This design was run with modified .lib files in place of the original ASAP7 PDK's. Gate delays, capacitances and power were changed (see the excerpt below), so these are not the results of the original ASAP7. The PDK's .lef, .gds and wire RC files are unchanged.

[config.mk]
export PLATFORM = asap7
export DESIGN_NAME = wb_arbiter
export DESIGN_NICKNAME = d
export VERILOG_FILES = /design/src/rtl/wb_arbiter.sv
export SDC_FILE = /design/constraint.sdc
export NUM_CORES = 1
export LEC_CHECK = 0
export ABC_AREA = 1
export BUFFER_PORTS_ARGS = -buffer_cell BUFx3_ASAP7_75t_R
export CORE_UTILIZATION = 53
export CORNER = TC
export DETAILED_ROUTE_END_ITERATION = 12
export GPL_ROUTABILITY_DRIVEN = 0
export GPL_TIMING_DRIVEN = 0
export HOLD_SLACK_MARGIN = 15.0
export PLACE_DENSITY = 0.88
export SLEW_MARGIN = 40
export SYNTH_ARGS = -nofsm -noshare
export SYNTH_HDL_FRONTEND = slang
export SYNTH_SLANG_ARGS = --single-unit
export TC_NLDM_LIB_FILES = /design/modified/asap7sc7p5t_AO_RVT_TT_nldm_211120.lib /design/modified/asap7sc7p5t_INVBUF_RVT_TT_nldm_220122.lib /design/modified/asap7sc7p5t_OA_RVT_TT_nldm_211120.lib /design/modified/asap7sc7p5t_SIMPLE_RVT_TT_nldm_211120.lib /design/modified/asap7sc7p5t_SEQ_RVT_TT_nldm_220123.lib
[constraint.sdc]
# times in ps, capacitances in fF
create_clock -name i_clk -period 564 [get_ports i_clk]
set_input_delay 56.4 -clock i_clk [delete_from_list [all_inputs] [get_ports i_clk]]
set_output_delay 56.4 -clock i_clk [all_outputs]
set_load 1 [all_outputs]
[src/rtl/wb_arbiter.sv]
// Two-master Wishbone arbiter onto a single memory slave, one transaction outstanding at a time.
// Define WB_ARB_ROUND_ROBIN_EN for round-robin tie-break; otherwise master 1 wins ties.
module wb_arbiter (
  input  logic        i_clk,
  input  logic        i_reset,
  input  logic        i_m0_wb_stb,
  input  logic [31:0] i_m0_wb_addr,
  input  logic [31:0] i_m0_wb_data,
  input  logic        i_m0_wb_we,
  input  logic [2:0]  i_m0_wb_sel,
  output logic [31:0] o_m0_wb_data,
  output logic        o_m0_wb_ack,
  output logic        o_m0_wb_stall,
  input  logic        i_m1_wb_stb,
  input  logic [31:0] i_m1_wb_addr,
  input  logic [31:0] i_m1_wb_data,
  input  logic        i_m1_wb_we,
  input  logic [2:0]  i_m1_wb_sel,
  output logic [31:0] o_m1_wb_data,
  output logic        o_m1_wb_ack,
  output logic        o_m1_wb_stall,
  output logic        o_s_wb_stb,
  output logic [31:0] o_s_wb_addr,
  output logic [31:0] o_s_wb_data,
  output logic        o_s_wb_we,
  output logic [2:0]  o_s_wb_sel,
  input  logic [31:0] i_s_wb_data,
  input  logic        i_s_wb_ack,
  input  logic        i_s_wb_stall,
  output logic [1:0]  o_grant
);

  typedef enum logic [1:0] {
    ST_IDLE = 2'd0,
    ST_REQ  = 2'd1,
    ST_WAIT = 2'd2
  } state_t;

  state_t      state_q;
  logic        stb_q;
  logic [31:0] addr_q;
  logic [31:0] data_q;
  logic        we_q;
  logic [2:0]  sel_q;
  logic [1:0]  grant_q;

  logic        idle_s;
  logic        tie_m1_s;
  logic        win0_s;
  logic        win1_s;
  logic        ack_s;

`ifdef WB_ARB_ROUND_ROBIN_EN
  // last_q = 1 means master 1 was granted last, so master 0 takes the next tie.
  logic        last_q;
  assign tie_m1_s = ~last_q;
`else
  assign tie_m1_s = 1'b1;
`endif

  // Arbitration decode and the reset-gated completion strobe
  always_comb begin
    idle_s = (state_q == ST_IDLE);
    win1_s = idle_s & i_m1_wb_stb & (~i_m0_wb_stb | tie_m1_s);
    win0_s = idle_s & i_m0_wb_stb & ~win1_s;
    ack_s  = (state_q == ST_WAIT) & i_s_wb_ack & ~i_reset;
  end

  assign o_m0_wb_stall = ~idle_s | (i_m0_wb_stb & win1_s);
  assign o_m1_wb_stall = ~idle_s | (i_m1_wb_stb & win0_s);
  assign o_m0_wb_ack   = ack_s & grant_q[0];
  assign o_m1_wb_ack   = ack_s & grant_q[1];
  assign o_m0_wb_data  = o_m0_wb_ack ? i_s_wb_data : 32'h0000_0000;
  assign o_m1_wb_data  = o_m1_wb_ack ? i_s_wb_data : 32'h0000_0000;

  assign o_s_wb_stb    = stb_q;
  assign o_s_wb_addr   = addr_q;
  assign o_s_wb_data   = data_q;
  assign o_s_wb_we     = we_q;
  assign o_s_wb_sel    = sel_q;
  assign o_grant       = grant_q;

  // Transaction FSM with registered slave request and grant
  always_ff @(posedge i_clk) begin
    if (i_reset) begin
      state_q <= ST_IDLE;
      stb_q   <= 1'b0;
      addr_q  <= 32'h0000_0000;
      data_q  <= 32'h0000_0000;
      we_q    <= 1'b0;
      sel_q   <= 3'b000;
      grant_q <= 2'b00;
`ifdef WB_ARB_ROUND_ROBIN_EN
      last_q  <= 1'b1;
`endif
    end else begin
      case (state_q)
        ST_IDLE: begin
          if (win0_s | win1_s) begin
            state_q <= ST_REQ;
            stb_q   <= 1'b1;
            grant_q <= {win1_s, win0_s};
            addr_q  <= win1_s ? i_m1_wb_addr : i_m0_wb_addr;
            data_q  <= win1_s ? i_m1_wb_data : i_m0_wb_data;
            we_q    <= win1_s ? i_m1_wb_we   : i_m0_wb_we;
            sel_q   <= win1_s ? i_m1_wb_sel  : i_m0_wb_sel;
`ifdef WB_ARB_ROUND_ROBIN_EN
            last_q  <= win1_s;
`endif
          end
        end
        ST_REQ: begin
          if (!i_s_wb_stall) begin
            state_q <= ST_WAIT;
            stb_q   <= 1'b0;
          end
        end
        ST_WAIT: begin
          if (i_s_wb_ack) begin
            state_q <= ST_IDLE;
            grant_q <= 2'b00;
          end
        end
        default: begin
          state_q <= ST_IDLE;
          stb_q   <= 1'b0;
          grant_q <= 2'b00;
        end
      endcase
    end
  end

endmodule

[asap7_excerpts/config.mk]
# Excerpt of asap7/config.mk
# A value set with ?= is a default, which the design's own settings replace.
export DONT_USE_CELLS          = *x1p*_ASAP7* *xp*_ASAP7*
export DONT_USE_CELLS          += SDF* ICG*
export IO_PLACER_H             ?= M4
export IO_PLACER_V             ?= M5
export PLACE_DENSITY ?= 0.60
export MIN_ROUTING_LAYER       ?= M2
export MIN_CLK_ROUTING_LAYER   ?= M4
export MAX_ROUTING_LAYER       ?= M7
[asap7_excerpts/tech.lef]
# Excerpt of asap7/lef/asap7_tech_1x_201209.lef
LAYER M1
  TYPE ROUTING ;
  DIRECTION VERTICAL ;
  PITCH 0.036 ;
  WIDTH 0.018 ;
END M1
LAYER M2
  TYPE ROUTING ;
  DIRECTION HORIZONTAL ;
  WIDTH 0.018 ;
  PITCH 0.045 0.036 ;
END M2
LAYER M3
  TYPE ROUTING ;
  DIRECTION VERTICAL ;
  PITCH 0.036 ;
  WIDTH 0.018 ;
END M3
LAYER M4
  TYPE ROUTING ;
  DIRECTION HORIZONTAL ;
  PITCH 0.048 ;
  WIDTH 0.024 ;
END M4
LAYER M5
  TYPE ROUTING ;
  DIRECTION VERTICAL ;
  PITCH 0.048 ;
  WIDTH 0.024 ;
END M5
LAYER M6
  TYPE ROUTING ;
  DIRECTION HORIZONTAL ;
  PITCH 0.064 ;
  WIDTH 0.032 ;
END M6
LAYER M7
  TYPE ROUTING ;
  DIRECTION VERTICAL ;
  PITCH 0.064 ;
  WIDTH 0.032 ;
  TYPE ROUTING ;
  DIRECTION VERTICAL ;
END M7
# Excerpt of asap7/lef/asap7sc7p5t_28_R_1x_220121a.lef
SITE asap7sc7p5t
  CLASS CORE ;
  SIZE 0.054 BY 0.270 ;
END asap7sc7p5t
[asap7_excerpts/setRC.tcl]
# Excerpt of asap7/setRC.tcl
# Resistance in kohm and capacitance in fF, per um of wire. Final timing uses extracted values instead.
set_layer_rc -layer M2 -resistance 4.62311E-02 -capacitance 1.84542E-01
set_layer_rc -layer M3 -resistance 3.63251E-02 -capacitance 1.53955E-01
set_layer_rc -layer M4 -resistance 2.03083E-02 -capacitance 1.89434E-01
set_layer_rc -layer M5 -resistance 1.93005E-02 -capacitance 1.71593E-01
set_layer_rc -layer M6 -resistance 1.18619E-02 -capacitance 1.76146E-01
set_layer_rc -layer M7 -resistance 1.25311E-02 -capacitance 1.47030E-01
set_wire_rc -signal -resistance 3.23151E-02 -capacitance 1.73323E-01
set_wire_rc -clock -resistance 5.13971E-02 -capacitance 1.44549E-01
[asap7_excerpts/modified/cells.lib]
/* Modified .lib (not the original ASAP7 values) */
/* An excerpt, not the whole library; the values are the modified ones that the flow read. It holds,
   for a selection of cell families, the type with the most instances after synthesis of the first
   run. It also covers part of the worst setup path after synthesis of the first run. Delay tables
   are given for some arcs of that path, cut to the rows and columns near its slews and loads.
   Further tables are examples, with their first few index points only. All files have the units and
   conditions of the first. Other cells, attributes and tables are omitted. */
/* /design/modified/asap7sc7p5t_AO_RVT_TT_nldm_211120.lib (modified) */
library (asap7sc7p5t_AO_RVT_TT_nldm_211120) {
  delay_model : table_lookup;
  capacitive_load_unit (1,ff);
  leakage_power_unit : "1pW";
  time_unit : "1ps";
  voltage_unit : "1V";
  nom_voltage : 0.7;
  lu_table_template (delay_template_7x7_x1) {
    variable_1 : input_net_transition;
    variable_2 : total_output_net_capacitance;
  }
  cell (AOI21x1_ASAP7_75t_R) {
    area : 0.11664;
    leakage_power () {
      value : 121.881;
    }
    pin (Y) {
      direction : output;
      function : "(!A1 * !B) + (!A2 * !B)";
      timing () {
        related_pin : "A1";
        timing_sense : negative_unate;
        timing_type : combinational;
        cell_rise (delay_template_7x7_x1) {
          index_1 ("5, 10, 20");
          index_2 ("0.36, 0.72");
          values ( \
            "12.1715, 14.4477", \
            "14.0294, 16.284", \
            "16.8014, 19.5156" \
          );
        }
      }
    }
    pin (A1) {
      direction : input;
      capacitance : 1.05689;
      rise_capacitance : 1.04389;
      fall_capacitance : 1.05689;
    }
    pin (A2) {
      direction : input;
      capacitance : 0.915125;
      rise_capacitance : 0.915125;
      fall_capacitance : 0.914342;
    }
    pin (B) {
      direction : input;
      capacitance : 1.07765;
      rise_capacitance : 1.07765;
      fall_capacitance : 1.07578;
    }
  }
}
/* /design/modified/asap7sc7p5t_INVBUF_RVT_TT_nldm_220122.lib (modified) */
library (asap7sc7p5t_INVBUF_RVT_TT_nldm_211120) {
  lu_table_template (delay_template_7x7_x1) {
    variable_1 : input_net_transition;
    variable_2 : total_output_net_capacitance;
  }
  power_lut_template (power_template_7x7_x1) {
    variable_1 : input_transition_time;
    variable_2 : total_output_net_capacitance;
  }
  cell (BUFx2_ASAP7_75t_R) {
    area : 0.0729;
    leakage_power () {
      value : 69.5773;
    }
    pin (Y) {
      direction : output;
      function : "A";
      timing () {
        related_pin : "A";
        timing_sense : positive_unate;
        timing_type : combinational;
        cell_rise (delay_template_7x7_x1) {
          index_1 ("40, 80");
          index_2 ("1.44, 2.88, 5.76, 11.52");
          values ( \
            "48.3509, 54.32, 64.9651, 85.1846", \
            "61.2071, 67.354, 78.0763, 98.4044" \
          );
        }
        cell_fall (delay_template_7x7_x1) {
          index_1 ("5, 10, 20");
          index_2 ("1.44, 2.88, 5.76, 11.52");
          values ( \
            "32.3208, 37.656, 46.8659, 63.8027", \
            "35.27, 40.6432, 49.8542, 66.7919", \
            "41.71, 46.9334, 56.0271, 73.1433" \
          );
        }
      }
    }
    pin (A) {
      direction : input;
      capacitance : 0.390024;
      rise_capacitance : 0.390024;
      fall_capacitance : 0.389988;
    }
  }
  cell (INVx1_ASAP7_75t_R) {
    area : 0.04374;
    leakage_power () {
      value : 39.3923;
    }
    pin (Y) {
      direction : output;
      function : "!A";
      timing () {
        related_pin : "A";
        timing_sense : negative_unate;
        timing_type : combinational;
        cell_rise (delay_template_7x7_x1) {
          index_1 ("5, 10, 20");
          index_2 ("0.72, 1.44, 2.88");
          values ( \
            "7.52879, 10.727, 16.9773", \
            "9.4823, 12.6613, 18.8711", \
            "12.6366, 16.6428, 23.0694" \
          );
        }
      }
      internal_power () {
        related_pin : "A";
        rise_power (power_template_7x7_x1) {
          index_1 ("5, 10, 20");
          index_2 ("0.72, 1.44, 2.88");
          values ( \
            "0.0717298, 0.0736066, 0.0748745", \
            "0.0685798, 0.0703504, 0.0708926", \
            "0.0674753, 0.0685946, 0.0708195" \
          );
        }
      }
    }
    pin (A) {
      direction : input;
      capacitance : 0.464946;
      rise_capacitance : 0.464946;
      fall_capacitance : 0.464735;
    }
  }
}
/* /design/modified/asap7sc7p5t_OA_RVT_TT_nldm_211120.lib (modified) */
library (asap7sc7p5t_OA_RVT_TT_nldm_211120) {
  lu_table_template (delay_template_7x7_x1) {
    variable_1 : input_net_transition;
    variable_2 : total_output_net_capacitance;
  }
  cell (OAI21x1_ASAP7_75t_R) {
    area : 0.11664;
    leakage_power () {
      value : 88.2536;
    }
    pin (Y) {
      direction : output;
      function : "(!A1 * !A2) + (!B)";
      timing () {
        related_pin : "A1";
        timing_sense : negative_unate;
        timing_type : combinational;
        cell_rise (delay_template_7x7_x1) {
          index_1 ("5, 10");
          index_2 ("0.72, 1.44, 2.88");
          values ( \
            "17.5637, 22.4084, 32.0232", \
            "20.1426, 25.0359, 34.7114" \
          );
        }
      }
    }
    pin (A1) {
      direction : input;
      capacitance : 1.0679;
      rise_capacitance : 1.0679;
      fall_capacitance : 1.05317;
    }
    pin (A2) {
      direction : input;
      capacitance : 0.914397;
      rise_capacitance : 0.914397;
      fall_capacitance : 0.914325;
    }
    pin (B) {
      direction : input;
      capacitance : 1.20066;
      rise_capacitance : 1.19861;
      fall_capacitance : 1.20066;
    }
  }
}
/* /design/modified/asap7sc7p5t_SIMPLE_RVT_TT_nldm_211120.lib (modified) */
library (asap7sc7p5t_SIMPLE_RVT_TT_nldm_211120) {
  lu_table_template (delay_template_7x7_x1) {
    variable_1 : input_net_transition;
    variable_2 : total_output_net_capacitance;
  }
  power_lut_template (power_template_7x7_x1) {
    variable_1 : input_transition_time;
    variable_2 : total_output_net_capacitance;
  }
  cell (AND2x2_ASAP7_75t_R) {
    area : 0.08748;
    leakage_power () {
      value : 103.352;
    }
    pin (Y) {
      direction : output;
      function : "(A * B)";
      timing () {
        related_pin : "B";
        timing_sense : positive_unate;
        timing_type : combinational;
        cell_rise (delay_template_7x7_x1) {
          index_1 ("20, 40, 80");
          index_2 ("1.44, 2.88");
          values ( \
            "36.3761, 41.78", \
            "44.0703, 49.6064", \
            "54.2472, 59.8436" \
          );
        }
      }
    }
    pin (A) {
      direction : input;
      capacitance : 0.372161;
      rise_capacitance : 0.372161;
      fall_capacitance : 0.361979;
    }
    pin (B) {
      direction : input;
      capacitance : 0.405268;
      rise_capacitance : 0.405039;
      fall_capacitance : 0.405268;
    }
  }
  cell (NAND2x2_ASAP7_75t_R) {
    area : 0.1458;
    leakage_power () {
      value : 149.626;
    }
    pin (Y) {
      direction : output;
      function : "(!A) + (!B)";
      timing () {
        related_pin : "A";
        timing_sense : negative_unate;
        timing_type : combinational;
        cell_rise (delay_template_7x7_x1) {
          index_1 ("5, 10, 20");
          index_2 ("1.44, 2.88, 5.76");
          values ( \
            "17.4205, 22.5515, 32.2106", \
            "20.2825, 25.3436, 35.3041", \
            "26.4419, 31.5861, 41.4657" \
          );
        }
      }
    }
    pin (A) {
      direction : input;
      capacitance : 1.44154;
      rise_capacitance : 1.44154;
      fall_capacitance : 1.38565;
    }
    pin (B) {
      direction : input;
      capacitance : 1.52964;
      rise_capacitance : 1.5286;
      fall_capacitance : 1.52964;
    }
  }
  cell (NOR2x1_ASAP7_75t_R) {
    area : 0.08748;
    leakage_power () {
      value : 71.3946;
    }
    pin (Y) {
      direction : output;
      function : "(!A * !B)";
      timing () {
        related_pin : "B";
        timing_sense : negative_unate;
        timing_type : combinational;
        cell_rise (delay_template_7x7_x1) {
          index_1 ("20, 40");
          index_2 ("1.44, 2.88, 5.76");
          values ( \
            "21.5223, 29.4073, 44.7395", \
            "27.7629, 37.8904, 53.6483" \
          );
        }
      }
      internal_power () {
        related_pin : "B";
        rise_power (power_template_7x7_x1) {
          index_1 ("5, 10");
          index_2 ("0.72, 1.44, 2.88");
          values ( \
            "0.207554, 0.211621, 0.214544", \
            "0.200973, 0.207232, 0.208969" \
          );
        }
      }
    }
    pin (A) {
      direction : input;
      capacitance : 0.841142;
      rise_capacitance : 0.809544;
      fall_capacitance : 0.841142;
    }
    pin (B) {
      direction : input;
      capacitance : 0.854431;
      rise_capacitance : 0.854431;
      fall_capacitance : 0.852356;
    }
  }
  cell (OR4x1_ASAP7_75t_R) {
    area : 0.10206;
    leakage_power () {
      value : 63.9554;
    }
    pin (Y) {
      direction : output;
      function : "(A) + (B) + (C) + (D)";
      timing () {
        related_pin : "D";
        timing_sense : positive_unate;
        timing_type : combinational;
        cell_fall (delay_template_7x7_x1) {
          index_1 ("10, 20, 40, 80");
          index_2 ("1.44, 2.88");
          values ( \
            "63.8665, 73.9613", \
            "66.751, 76.8447", \
            "71.9535, 81.9961", \
            "79.6403, 90.0812" \
          );
        }
      }
    }
    pin (A) {
      direction : input;
      capacitance : 0.399437;
      rise_capacitance : 0.399437;
      fall_capacitance : 0.396974;
    }
    pin (B) {
      direction : input;
      capacitance : 0.369743;
      rise_capacitance : 0.36252;
      fall_capacitance : 0.369743;
    }
    pin (C) {
      direction : input;
      capacitance : 0.367011;
      rise_capacitance : 0.359809;
      fall_capacitance : 0.367011;
    }
    pin (D) {
      direction : input;
      capacitance : 0.380045;
      rise_capacitance : 0.371711;
      fall_capacitance : 0.380045;
    }
  }
}
/* /design/modified/asap7sc7p5t_SEQ_RVT_TT_nldm_220123.lib (modified) */
library (asap7sc7p5t_SEQ_RVT_TT_nldm_220123) {
  lu_table_template (delay_template_7x7) {
    variable_1 : input_net_transition;
    variable_2 : total_output_net_capacitance;
  }
  power_lut_template (passive_power_template_7x1) {
    variable_1 : input_transition_time;
  }
  cell (DFFHQNx1_ASAP7_75t_R) {
    area : 0.2916;
    leakage_power () {
      value : 167.708;
    }
    pin (QN) {
      direction : output;
      function : "IQN";
      timing () {
        related_pin : "CLK";
        timing_sense : non_unate;
        timing_type : rising_edge;
        cell_rise (delay_template_7x7) {
          index_1 ("5, 10, 20");
          index_2 ("0.72, 1.44, 2.88");
          values ( \
            "46.4167, 51.2409, 59.098", \
            "48.1252, 52.9548, 60.8135", \
            "51.3509, 56.1819, 64.0397" \
          );
        }
      }
    }
    pin (CLK) {
      direction : input;
      capacitance : 0.379789;
      rise_capacitance : 0.379574;
      fall_capacitance : 0.379789;
      internal_power () {
        when : "(!D * !QN)";
        fall_power (passive_power_template_7x1) {
          index_1 ("5, 10, 20");
          values ( \
            "0.453331, 0.45062, 0.44596" \
          );
        }
      }
    }
    pin (D) {
      direction : input;
      capacitance : 0.447058;
      rise_capacitance : 0.447058;
      fall_capacitance : 0.444565;
    }
    ff (IQN,IQNN) {
      clocked_on : "CLK";
      next_state : "!D";
    }
  }
}
(results with the modified .lib)
## Cells and area after synthesis of the first run, for the excerpt's cell types

Instances and area:

| library cell | number | area of all instances (um2) |
|---|---|---|
| INVx1 | 278 | 12.160 |
| NOR2x1 | 138 | 12.072 |
| DFFHQNx1 | 73 | 21.287 |
| AOI21x1 | 73 | 8.515 |
| OAI21x1 | 64 | 7.465 |
| AND2x2 | 64 | 5.599 |
| BUFx2 | 35 | 2.552 |
| NAND2x2 | 1 | 0.146 |
| OR4x1 | 1 | 0.102 |
| types not in the excerpt (10) | 99 | 15.426 |
| total | 826 | 85.322 |

## Slew, load and delay along the worst setup path after synthesis of the first run

Ideal clock, no wire load.

- Path type: in2out
- Input arrival: 56.4 ps

Arc by arc:

| library cell | timing arc | transitions | input slew (ps) | load capacitance (fF) | cell delay (ps) | arrival at the output (ps) |
|---|---|---|---|---|---|---|
| BUFx2 | A -> Y | fall -> fall | 0.0 | 4.61 | 40.2 | 96.6 |
| OR4x1 | D -> Y | fall -> fall | 34.9 | 1.70 | 72.5 | 169.1 |
| NOR2x1 | B -> Y | fall -> rise | 32.2 | 2.39 | 31.4 | 200.5 |
| BUFx2 | A -> Y | rise -> rise | 40.6 | 4.65 | 61.0 | 261.5 |
| AND2x2 | B -> Y | rise -> rise | 43.4 | 1.00 | 43.2 | 304.7 |

- Arrival time: 304.7 ps
- Required time: 507.6 ps
- Path slack: 202.9 ps

(results with the modified .lib)
==> impl_metrics.prom, run 1 <==
# TYPE chip_impl_metric gauge
chip_impl_metric{name="maxClockFrequency",unit="MHz"} 1889
chip_impl_info{name="synth_area_leader_cell",value="DFFHQNx1"} 1
chip_impl_metric{name="synth.net_count",unit=""} 1000
chip_impl_metric{name="timing.slew.headroom",unit=""} 0.6501
chip_impl_metric{name="switching_power",unit="mW"} 0.1492
chip_impl_info{name="run_status",value="complete, no violations"} 1
chip_impl_info{name="tritoncts",value="built"} 1
chip_impl_metric{name="timing.final.crit_period",unit="ps"} 529.3
chip_impl_info{name="worst_r2r_startpoint",value="state_q[1]$_SDFFE_PP0P_"} 1
chip_impl_metric{name="leakage",unit="nW"} 75.07
chip_impl_metric{name="ant_nets",unit=""} 0
chip_impl_metric{name="ir_worst_vdd",unit="mV"} 1.172
chip_impl_metric{name="part_of_the_yosys_area_used_for_sequential_elements",unit=""} 0.2495
chip_impl_metric{name="drt-total-wl",unit="um"} 2244
chip_impl_metric{name="proportion_of_total_power_due_to_net_switching",unit=""} 0.4079
chip_impl_info{name="clk_root_buffer_cell",value="BUFx4"} 1
chip_impl_metric{name="chipWidth",unit="um"} 14.69
chip_impl_metric{name="final-setup-viol-count",unit=""} 0
chip_impl_metric{name="clk_pin_slew_worst_paths",unit="ps"} 35
chip_impl_metric{name="vias_per_cell",unit=""} 5.600
chip_impl_metric{name="internal_power",unit="mW"} 0.2165
chip_impl_metric{name="die_area",unit="sq um"} 215.7
chip_impl_metric{name="htree_num_levels",unit=""} 3
chip_impl_metric{name="library_cells_used_by_synthesis",unit=""} 19
chip_impl_metric{name="io_buffer_count",unit=""} 311
chip_impl_metric{name="dieHeight",unit="um"} 14.69
chip_impl_metric{name="layout.cells.non_filler",unit=""} 1314
chip_impl_metric{name="dr.pass1.iters",unit=""} 4
chip_impl_metric{name="post-route-period-util",unit=""} 0.9385
chip_impl_metric{name="final_net_count",unit=""} 1394
chip_impl_metric{name="syn-instance-count",unit=""} 826
chip_impl_info{name="synthTopCellsByCount",value="INVx1 (278), NOR2x1 (138), AOI21x1 (73), DFFHQNx1 (73), NOR3x1 (69)"} 1
chip_impl_metric{name="clk_path_buf_depth",unit=""} 2
chip_impl_metric{name="sinks_on_clock_net",unit=""} 73
chip_impl_metric{name="pin_count_of_the_biggest_net_entering_global_routing",unit=""} 11
chip_impl_metric{name="final-max-slew-violation-count",unit=""} 0
chip_impl_metric{name="worstPathArrival",unit="ps"} 473
chip_impl_metric{name="numPlacedInstances",unit=""} 1229
chip_impl_metric{name="final.setup.tns",unit="ps"} 0
chip_impl_info{name="hold_sp",value="i_m0_wb_data[29]"} 1
chip_impl_metric{name="antenna_cells",unit=""} 0
chip_impl_metric{name="wl_per_cell",unit="um"} 1.708
chip_impl_metric{name="cts_buffers",unit=""} 9
chip_impl_metric{name="drc",unit=""} 0
chip_impl_metric{name="ys_ff_latch",unit=""} 73
chip_impl_info{name="min-delay-path-class",value="in -> reg"} 1
chip_impl_info{name="synth_area_leaders",value="DFFHQNx1 (25%), INVx1 (14%), NOR2x1 (14%)"} 1
chip_impl_metric{name="yosysWarnings",unit=""} 1
chip_impl_metric{name="postCtsSetupRepairBufs",unit=""} 0
chip_impl_metric{name="p_clk_frac",unit=""} 0.170
chip_impl_metric{name="share_comb_of_total_power",unit=""} 0.433
chip_impl_info{name="synth_ff_type",value="DFFHQNx1"} 1
chip_impl_metric{name="syn_avg_cell_area",unit="sq um"} 0.1033
chip_impl_metric{name="postSynth.asyncResetShare",unit=""} 0
chip_impl_metric{name="via_count_of_the_first_global_routing_pass",unit=""} 7258
chip_impl_info{name="path_class",value="reg -> out"} 1
chip_impl_metric{name="clock-skew-final",unit="ps"} 4.514
chip_impl_metric{name="power.sequential.fraction",unit=""} 0.396
chip_impl_metric{name="pwr_density_cell",unit="nW/um^2"} 3004
chip_impl_metric{name="crit_fanout",unit=""} 10
chip_impl_metric{name="first_pass_grt_wire_length",unit="um"} 3406
chip_impl_metric{name="clock_latency",unit="ps"} 108
chip_impl_metric{name="num_vias",unit=""} 7358
chip_impl_metric{name="finalPower",unit="mW"} 0.3658
chip_impl_metric{name="max_cap_viol_count",unit=""} 0
chip_impl_metric{name="synth_area",unit="sq um"} 85.32
chip_impl_metric{name="num_io_pins",unit=""} 313
chip_impl_info{name="type_of_element_capturing_the_critical_path",value="output pin"} 1
chip_impl_metric{name="syn2layout_area_growth",unit="%"} 42.74
chip_impl_metric{name="critical-path-max-stage-delay",unit="ps"} 67
chip_impl_info{name="synthMostInstantiatedCell",value="INVx1"} 1
chip_impl_metric{name="first_iter_violations",unit=""} 76
chip_impl_info{name="worst_setup_path_start_kind",value="flip-flop"} 1
chip_impl_metric{name="worstPathRequired",unit="ps"} 508
chip_impl_metric{name="grt_util_all_layers",unit=""} 0.1244
chip_impl_metric{name="final_layout_size_suffix_gt1_frac",unit=""} 0.4231
chip_impl_info{name="critical_path_cell_list",value="BUFx3, INVx1, OR4x1, NOR2x1, BUFx2, AND2x2, BUFx3"} 1
chip_impl_info{name="most_numerous_cell_on_the_critical_path",value="BUFx3"} 1
chip_impl_metric{name="n_fill_cell",unit=""} 787
chip_impl_metric{name="synth_top_area_share",unit=""} 0.2495
chip_impl_metric{name="dp.final_hpwl",unit="um"} 1763
chip_impl_info{name="grt_setup_unrepaired",value="no"} 1
chip_impl_metric{name="placementRows",unit=""} 46
chip_impl_metric{name="initial_core_utilization",unit=""} 0.5437
chip_impl_metric{name="coreArea",unit="sq um"} 156.9
chip_impl_info{name="cpMaxStageDelayCell",value="BUFx2"} 1
chip_impl_metric{name="final_hold_violation_count",unit=""} 0
chip_impl_metric{name="globalRouteOverflowTotal",unit=""} 0
chip_impl_info{name="critical_path.startpoint",value="state_q[0]$_SDFFE_PP0P_"} 1
chip_impl_metric{name="tightestPinTransition",unit="ps"} 112.0
chip_impl_metric{name="final_core_utilization",unit=""} 0.7760
## cell type report
cell class | instances | area [sq um] | area share
Multi-Input combinational cell | 423 | 46.44 | 0.3813
Timing Repair Buffer | 383 | 32.46 | 0.2665
Sequential cell | 73 | 21.29 | 0.1748
Inverter | 278 | 12.16 | 0.09984
Buffer | 52 | 5.511 | 0.04525
Tap cell | 92 | 2.683 | 0.02203
Clock buffer | 12 | 1.181 | 0.009697
Clock inverter | 1 | 0.07290 | 0.0005986
## flip-flops by register name (all words and copies together) (netlist names)
| register | flops |
|---|---|
| state_q | 2 |
| o_s_wb_data | 32 |
| o_grant | 2 |
| o_s_wb_addr | 32 |
| o_s_wb_stb | 1 |
| o_s_wb_sel | 3 |
| o_s_wb_we | 1 |
## final timing paths
| path | end | slack, ps | cells past startpoint |
|---|---|---|---|
| setup / recovery | o_m1_wb_data[17] | 35 | 7 |
| hold / removal | o_s_wb_data[29]$_SDFFE_PP0P_ | 17 | 5 |
| setup reg to reg | o_s_wb_data[26]$_SDFFE_PP0P_ | 138 | 8 |
| hold reg to reg | o_s_wb_stb$_SDFFE_PP0P_ | 79 | 3 |
## cell families (layout without fill, tap and decap cells)
kind of cell	count (synthesis)	after routing	synth area share
flops	73	73	0.2495
buf+inv	330	726	0.2063
simple gates	278	278	0.3455
compound gates	145	145	0.1987
## stage by stage
stage          setup slack [ps]  area (sq um)  hold slack, ps
3_5_place_dp              133.0         115.2           79.08
6_report                  34.67         121.8           16.67
4_1_cts                   19.35         120.6           15.06
3_3_place_gp              131.8         115.2           78.63
5_1_grt                   1.099         121.8           15.19
2_1_floorplan             202.9         85.32           71.50
## power by group through the flow
stage	clock network, mW	logic (mW)	registers, mW
detailed placement	0	0.153	0.150
finish	0.0623	0.159	0.145
floorplan	0	0.109	0.150
global route	0.0672	0.169	0.146
global placement	0	0.152	0.150
CTS	0.0628	0.158	0.145
## worst max-delay path, delay by kind of cell, from the launching register on
family                 cells  cell delay [ps]
DFF                        1               53
and+or+nand+nor            3              148
buffers and inverters      4              161
## what timing repair did
| item | 4_1_cts | 5_1_grt |
|---|---|---|
| hold buffers | 57 | 15 |
| hold endpoints to repair | 47 | 14 |
| resized for setup | 0 | 5 |
| endpoints found under the setup margin | 0 | 23 |
## cell usage in the layout (no fill, tap or decap)
master,count
AND2x2,64
AND3x1,3
AO21x1,1
AOI21x1,73
AOI22x1,4
BUFx12f,7
BUFx2,104
BUFx3,323
BUFx4,9
BUFx4f,1
BUFx6f,3
DFFHQNx1,73
INVx1,278
INVx3,1
NAND2x1,1
NAND2x2,1
NOR2x1,138
NOR2x2,1
NOR3x1,69
OA21x2,3
OAI21x1,64
OR4x1,1
## layer usage
layer | up-vias | global-route usage | routed length (um)
M4 | 132 | 0.06309 | 339
M6 | 0 | 0 | 0
M5 | 0 | 0.04500 | 128
M1 | 3159 | - | -
M7 | - | 0 | 0
M2 | 3624 | 0.2428 | 732
M3 | 443 | 0.2552 | 1043
Power figures use the tool's default switching activity.
==> run 2: changes to the inputs <==
PLACE_DENSITY = not set   (was 0.88)
PLACE_DENSITY_LB_ADDON = 0.25   (was not set)
(results with the modified .lib)
==> run 2 against run 1 <==
Compared with the run above: register-to-register slack worse by 20 ps; highest routed layer unchanged; maximum frequency down 2.2%; setup slack lost 12 ps; cell area rose by 4.0%.
==> impl_metrics.prom, run 2 (same netlist as run 1, synthesis figures left out) <==
# TYPE chip_impl_metric gauge
chip_impl_metric{name="drt-m2-wl",unit="um"} 804
chip_impl_metric{name="antenna_cells",unit=""} 0
chip_impl_metric{name="tightestPinTransition",unit="ps"} 115.3
chip_impl_metric{name="ir_worst_vdd",unit="mV"} 1.217
chip_impl_metric{name="post-route-period-util",unit=""} 0.9598
chip_impl_metric{name="clock_latency",unit="ps"} 113
chip_impl_metric{name="m4_wirelength",unit="um"} 330
chip_impl_metric{name="crit_fanout",unit=""} 10
chip_impl_metric{name="initial_core_utilization",unit=""} 0.5437
chip_impl_metric{name="timing.final.crit_period",unit="ps"} 541.3
chip_impl_info{name="critical_path.startpoint",value="state_q[0]$_SDFFE_PP0P_"} 1
chip_impl_metric{name="coreArea",unit="sq um"} 156.9
chip_impl_metric{name="max_cap_viol_count",unit=""} 0
chip_impl_metric{name="clk_path_buf_depth",unit=""} 2
chip_impl_info{name="layout.cells.most_common_list",value="BUFx3 (322), INVx1 (278), BUFx2 (167), NOR2x1 (138)"} 1
chip_impl_metric{name="drt-total-wl",unit="um"} 2449
chip_impl_info{name="worst_setup_path_start_kind",value="flip-flop"} 1
chip_impl_metric{name="leakage",unit="nW"} 78.02
chip_impl_metric{name="syn2layout_area_growth",unit="%"} 48.50
chip_impl_info{name="hold_sp",value="i_m1_wb_sel[2]"} 1
chip_impl_metric{name="first_pass_grt_wire_length",unit="um"} 3693
chip_impl_info{name="run_status",value="complete, no violations"} 1
chip_impl_metric{name="io_buffer_count",unit=""} 311
chip_impl_info{name="topRoutingLayerUsed",value="M5"} 1
chip_impl_metric{name="num_io_pins",unit=""} 313
chip_impl_metric{name="dieHeight",unit="um"} 14.69
chip_impl_info{name="worst_r2r_startpoint",value="state_q[1]$_SDFFE_PP0P_"} 1
chip_impl_metric{name="placementRows",unit=""} 46
chip_impl_metric{name="drc",unit=""} 0
chip_impl_metric{name="dr.pass1.iters",unit=""} 4
chip_impl_metric{name="chipWidth",unit="um"} 14.69
chip_impl_info{name="layout.cells.most_common",value="BUFx3"} 1
chip_impl_metric{name="timing.slew.headroom",unit=""} 0.6398
chip_impl_metric{name="final-setup-viol-count",unit=""} 0
chip_impl_metric{name="worstPathRequired",unit="ps"} 508
chip_impl_metric{name="globalRouteOverflowTotal",unit=""} 0
chip_impl_metric{name="final-max-slew-violation-count",unit=""} 0
chip_impl_metric{name="die_area",unit="sq um"} 215.7
chip_impl_info{name="type_of_element_capturing_the_critical_path",value="output pin"} 1
chip_impl_metric{name="maxClockFrequency",unit="MHz"} 1847
chip_impl_metric{name="worstPathArrival",unit="ps"} 485
chip_impl_metric{name="ant_nets",unit=""} 0
chip_impl_metric{name="first_iter_violations",unit=""} 67
chip_impl_metric{name="htree_num_levels",unit=""} 3
chip_impl_metric{name="wl_per_cell",unit="um"} 1.777
chip_impl_info{name="clk_root_buffer_cell",value="BUFx4"} 1
chip_impl_metric{name="route.m3.wl",unit="um"} 1151
chip_impl_metric{name="final_layout_size_suffix_gt1_frac",unit=""} 0.4518
chip_impl_metric{name="clock-skew-final",unit="ps"} 5.677
chip_impl_metric{name="final_core_utilization",unit=""} 0.8073
chip_impl_metric{name="vias_per_cell",unit=""} 5.676
chip_impl_info{name="min-delay-path-class",value="in -> reg"} 1
chip_impl_metric{name="pin_count_of_the_biggest_net_entering_global_routing",unit=""} 12
chip_impl_metric{name="grt_util_all_layers",unit=""} 0.1348
chip_impl_metric{name="via_count_of_the_first_global_routing_pass",unit=""} 7651
chip_impl_metric{name="numPlacedInstances",unit=""} 1229
chip_impl_metric{name="pwr_density_cell",unit="nW/um^2"} 3040
chip_impl_metric{name="layout.cells.non_filler",unit=""} 1378
chip_impl_metric{name="final_net_count",unit=""} 1457
chip_impl_metric{name="cts_buffers",unit=""} 9
chip_impl_metric{name="final_hold_violation_count",unit=""} 0
chip_impl_metric{name="dp.final_hpwl",unit="um"} 1751
chip_impl_metric{name="sinks_on_clock_net",unit=""} 73
chip_impl_info{name="grt_setup_unrepaired",value="yes"} 1
chip_impl_info{name="tritoncts",value="built"} 1
chip_impl_metric{name="num_vias",unit=""} 7822
chip_impl_info{name="path_class",value="reg -> out"} 1
chip_impl_metric{name="n_fill_cell",unit=""} 760
chip_impl_metric{name="clk_pin_slew_worst_paths",unit="ps"} 37
[run 2: final timing paths]
kind	slack, ps	depth (start not counted)	end
max	23	7	o_m1_wb_data[3]
min	19	5	o_s_wb_sel[2]$_SDFFE_PP0P_
max reg2reg	118	8	o_s_wb_data[23]$_SDFFE_PP0P_
min reg2reg	79	3	o_s_wb_stb$_SDFFE_PP0P_
[run 2: final cells by class]
type                            instances  area (sq um)  area share
Multi-Input combinational cell        423         46.44      0.3665
Sequential cell                        73         21.29      0.1680
Clock inverter                          2        0.1604    0.001266
Buffer                                 52         5.497     0.04338
Tap cell                               92         2.683     0.02117
Timing Repair Buffer                  446         37.05      0.2924
Clock buffer                           12         1.429     0.01128
Inverter                              278         12.16     0.09597
[run 2: timing repair]
action	CTS	global route
endpoints found under the hold margin	71	15
hold buffers	120	15
gates resized for setup	0	4
setup buffers	0	0
setup endpoints to repair	0	27
[run 2: power breakdown]
part           leakage, nW  switching, mW  internal, mW  total (mW)
registers             12.0        0.00836         0.137       0.145
clock network         1.05         0.0467        0.0254      0.0720
logic                 65.0          0.103        0.0651       0.168
total                 78.0          0.158         0.227       0.385
[run 2: layer usage]
metal  vias up  GRT usage
M7           -          0
M3         563     0.2737
M4         176    0.06216
M5           0    0.05469
M6           0          0
M1        3286          -
M2        3797     0.2668
[run 2: worst max-delay path, stage by stage (launching register included)]
cell and delay [ps]:
DFFHQNx1 54, BUFx3 40, INVx1 22, OR4x1 64
NOR2x1 44, BUFx2 71, AND2x2 43, BUFx3 33
[run 2: through the flow]
stage                     setup slack [ps]  cell area [sq um]  TNS (ps)  power (mW)  hold slack [ps]
after detailed placement             129.2              115.2         0      0.3031            78.91
after CTS                            17.92              125.5         0      0.3812            15.06
final                                22.65              126.7         0      0.3851            19.06
after global placement               130.9              115.2         0      0.3016            78.62
after floorplan                      202.9              85.32         0      0.2581            71.50
after global routing                -1.286              126.7    -8.180      0.4014            14.69
==> run 3: changes to the inputs <==
CORE_UTILIZATION = 30   (was 53)
(results with the modified .lib)
==> run 3 against run 2 <==
Compared with the run above: maximum frequency is 0.75% higher; sequential share of layout area down 0.34 points; sequential cell count unchanged; wire length shrank 3.2%; setup slack better by 4.0 ps; power up 4.5%; clock-buffer cell count up 2; worst hold slack better by 0.63 ps.
==> impl_metrics.prom, run 3 (same netlist as run 1, synthesis figures left out) <==
# TYPE chip_impl_metric gauge
chip_impl_metric{name="grt_util_all_layers",unit=""} 0.08227
chip_impl_metric{name="final_net_count",unit=""} 1469
chip_impl_info{name="type_of_element_capturing_the_critical_path",value="output pin"} 1
chip_impl_metric{name="sinks_on_clock_net",unit=""} 73
chip_impl_metric{name="postCtsSetupRepairBufs",unit=""} 0
chip_impl_info{name="clk_root_buffer_cell",value="BUFx4"} 1
chip_impl_metric{name="chipWidth",unit="um"} 18.86
chip_impl_metric{name="clk_path_buf_depth",unit=""} 2
chip_impl_metric{name="final_layout_size_suffix_gt1_frac",unit=""} 0.4577
chip_impl_metric{name="num_vias",unit=""} 7540
chip_impl_metric{name="syn2layout_area_growth",unit="%"} 51.54
chip_impl_metric{name="globalRouteOverflowTotal",unit=""} 0
chip_impl_metric{name="final_core_utilization",unit=""} 0.4599
chip_impl_metric{name="n_fill_cell",unit=""} 1590
chip_impl_metric{name="clock-skew-final",unit="ps"} 5.366
chip_impl_metric{name="coreArea",unit="sq um"} 281.1
chip_impl_metric{name="clock_latency",unit="ps"} 114
chip_impl_metric{name="final_hold_violation_count",unit=""} 0
chip_impl_metric{name="htree_num_levels",unit=""} 3
chip_impl_metric{name="worstPathArrival",unit="ps"} 481
chip_impl_info{name="layout.cells.most_common",value="BUFx3"} 1
chip_impl_info{name="worst_setup_path_start_kind",value="flip-flop"} 1
chip_impl_metric{name="die_area",unit="sq um"} 355.9
chip_impl_metric{name="dieHeight",unit="um"} 18.86
chip_impl_info{name="min-delay-path-class",value="in -> reg"} 1
chip_impl_metric{name="first_iter_violations",unit=""} 41
chip_impl_metric{name="first_pass_grt_wire_length",unit="um"} 3759
chip_impl_info{name="run_status",value="complete, no violations"} 1
chip_impl_metric{name="tightestPinTransition",unit="ps"} 117.7
chip_impl_metric{name="dp.final_hpwl",unit="um"} 1878
chip_impl_metric{name="via_count_of_the_first_global_routing_pass",unit=""} 7640
chip_impl_info{name="path_class",value="reg -> out"} 1
chip_impl_info{name="most_numerous_cell_on_the_critical_path",value="BUFx3"} 1
chip_impl_metric{name="max_cap_viol_count",unit=""} 0
chip_impl_info{name="layout.cells.most_common_list",value="BUFx3 (320), INVx1 (278), BUFx2 (177), NOR2x1 (138)"} 1
chip_impl_metric{name="cts_buffers",unit=""} 9
chip_impl_metric{name="leakage",unit="nW"} 79.48
chip_impl_metric{name="antenna_cells",unit=""} 0
chip_impl_metric{name="drc",unit=""} 0
chip_impl_metric{name="worst-r2r-cell-count",unit=""} 9
chip_impl_metric{name="finalPower",unit="mW"} 0.4024
chip_impl_metric{name="timing.slew.headroom",unit=""} 0.6323
chip_impl_info{name="cpMaxStageDelayCell",value="OR4x1"} 1
chip_impl_metric{name="ir_worst_vdd",unit="mV"} 0.9467
chip_impl_metric{name="placementRows",unit=""} 62
chip_impl_info{name="grt_setup_unrepaired",value="yes"} 1
chip_impl_info{name="worstHoldEndpoint",value="o_grant[1]$_SDFFE_PP0P_"} 1
chip_impl_metric{name="dr.pass1.iters",unit=""} 3
chip_impl_metric{name="post-route-period-util",unit=""} 0.9527
chip_impl_metric{name="timing.final.crit_period",unit="ps"} 537.3
chip_impl_metric{name="initial_core_utilization",unit=""} 0.3035
chip_impl_metric{name="critical-path-max-stage-delay",unit="ps"} 66
chip_impl_metric{name="vias_per_cell",unit=""} 5.295
chip_impl_metric{name="num_io_pins",unit=""} 313
chip_impl_info{name="reg2reg_to",value="o_s_wb_data[13]$_SDFFE_PP0P_"} 1
chip_impl_info{name="worst_r2r_startpoint",value="state_q[1]$_SDFFE_PP0P_"} 1
chip_impl_metric{name="ant_nets",unit=""} 0
chip_impl_metric{name="wl_per_cell",unit="um"} 1.665
chip_impl_metric{name="crit_fanout",unit=""} 10
chip_impl_metric{name="pwr_density_cell",unit="nW/um^2"} 3112
chip_impl_metric{name="final-max-slew-violation-count",unit=""} 0
chip_impl_metric{name="worstPathRequired",unit="ps"} 508
chip_impl_metric{name="pin_count_of_the_biggest_net_entering_global_routing",unit=""} 13
chip_impl_metric{name="setup_slack_of_the_most_critical_reg_to_reg_path",unit="ps"} 116
chip_impl_info{name="hold_sp",value="i_m0_wb_stb"} 1
chip_impl_metric{name="io_buffer_count",unit=""} 311
chip_impl_metric{name="final-setup-viol-count",unit=""} 0
chip_impl_metric{name="maxClockFrequency",unit="MHz"} 1861
chip_impl_metric{name="hold_path_depth",unit=""} 4
chip_impl_info{name="critical_path_cell_list",value="BUFx3, INVx1, OR4x1, NOR2x1, BUFx3, AND2x2, BUFx3"} 1
chip_impl_info{name="tritoncts",value="built"} 1
chip_impl_metric{name="clk_pin_slew_worst_paths",unit="ps"} 40
chip_impl_metric{name="drt-total-wl",unit="um"} 2371
-- run 3: changes by cell type in the layout (fill, tap and decap cells not counted) --
cell,change
BUFx3,-2
BUFx4f,+4
BUFx16f,+2
BUFx2,+10
-- run 3: what timing repair did --
action,4_1_cts,5_1_grt
setup endpoints to repair,3,58
endpoints found under the hold margin,72,0
hold buffers,147,0
resized for setup,1,9
pin swaps,0,0
-- run 3: metrics by stage --
stage          cells  instance area (sq um)  setup TNS [ps]  worst slack, ps  hold WS, ps
2_1_floorplan    826                  85.32               0            202.9        71.50
3_3_place_gp    1261                  116.1               0            102.6        79.20
5_1_grt         1424                  129.3          -154.3           -7.327        15.71
6_report        1424                  129.3               0            26.66        19.69
4_1_cts         1424                  129.1               0            3.685        15.35
3_5_place_dp    1261                  116.1               0            103.2        80.05
-- run 3: area by class of cell --
| type | count | area [sq um] | share of cell area |
|---|---|---|---|
| buffer | 52 | 5.642 | 0.04364 |
| clock buffer | 14 | 2.070 | 0.01601 |
| clock inverter | 2 | 0.1604 | 0.001240 |
| inverter | 278 | 12.16 | 0.09405 |
| multi-input combinational | 423 | 46.44 | 0.3592 |
| sequential | 73 | 21.29 | 0.1646 |
| tap | 124 | 3.616 | 0.02797 |
| timing repair buffer | 458 | 37.92 | 0.2933 |
-- run 3: report_power, final --
| part | internal (mW) | switching (mW) | leakage, nW |
|---|---|---|---|
| logic | 0.0669 | 0.101 | 65.9 |
| clock network | 0.0382 | 0.0515 | 1.57 |
| registers | 0.137 | 0.00813 | 12.0 |
-- run 3: critical path, delay by kind of cell, from the launching register on --
| kind | cells | cell delay (ps) |
|---|---|---|
| buf+inv | 4 | 159 |
| simple gates | 3 | 150 |
| flops | 1 | 55 |
-- run 3: routing by layer --
layer	vias to the layer above	share of wire	track usage	wire [um]
M1	3312	-	-	-
M2	3664	0.40	0.1730	956
M3	437	0.44	0.1590	1040
M4	125	0.10	0.04010	247
M5	2	0.054	0.03123	127
M6	0	0	0	0
M7	-	0	0	0
-- run 3: worst max path at each step --
stage	startpoint	endpoint	slack, ps	cells past startpoint
2_1_floorplan	i_reset	o_m0_wb_data[22]	203	5
3_3_place_gp	i_reset	o_m0_wb_data[5]	103	6
3_5_place_dp	i_reset	o_m0_wb_data[5]	103	6
4_1_cts	state_q[0]$_SDFFE_PP0P_	o_m0_wb_data[23]	4	7
5_1_grt	state_q[0]$_SDFFE_PP0P_	o_m0_wb_data[30]	-7	7
6_report	state_q[0]$_SDFFE_PP0P_	o_m0_wb_data[25]	27	7
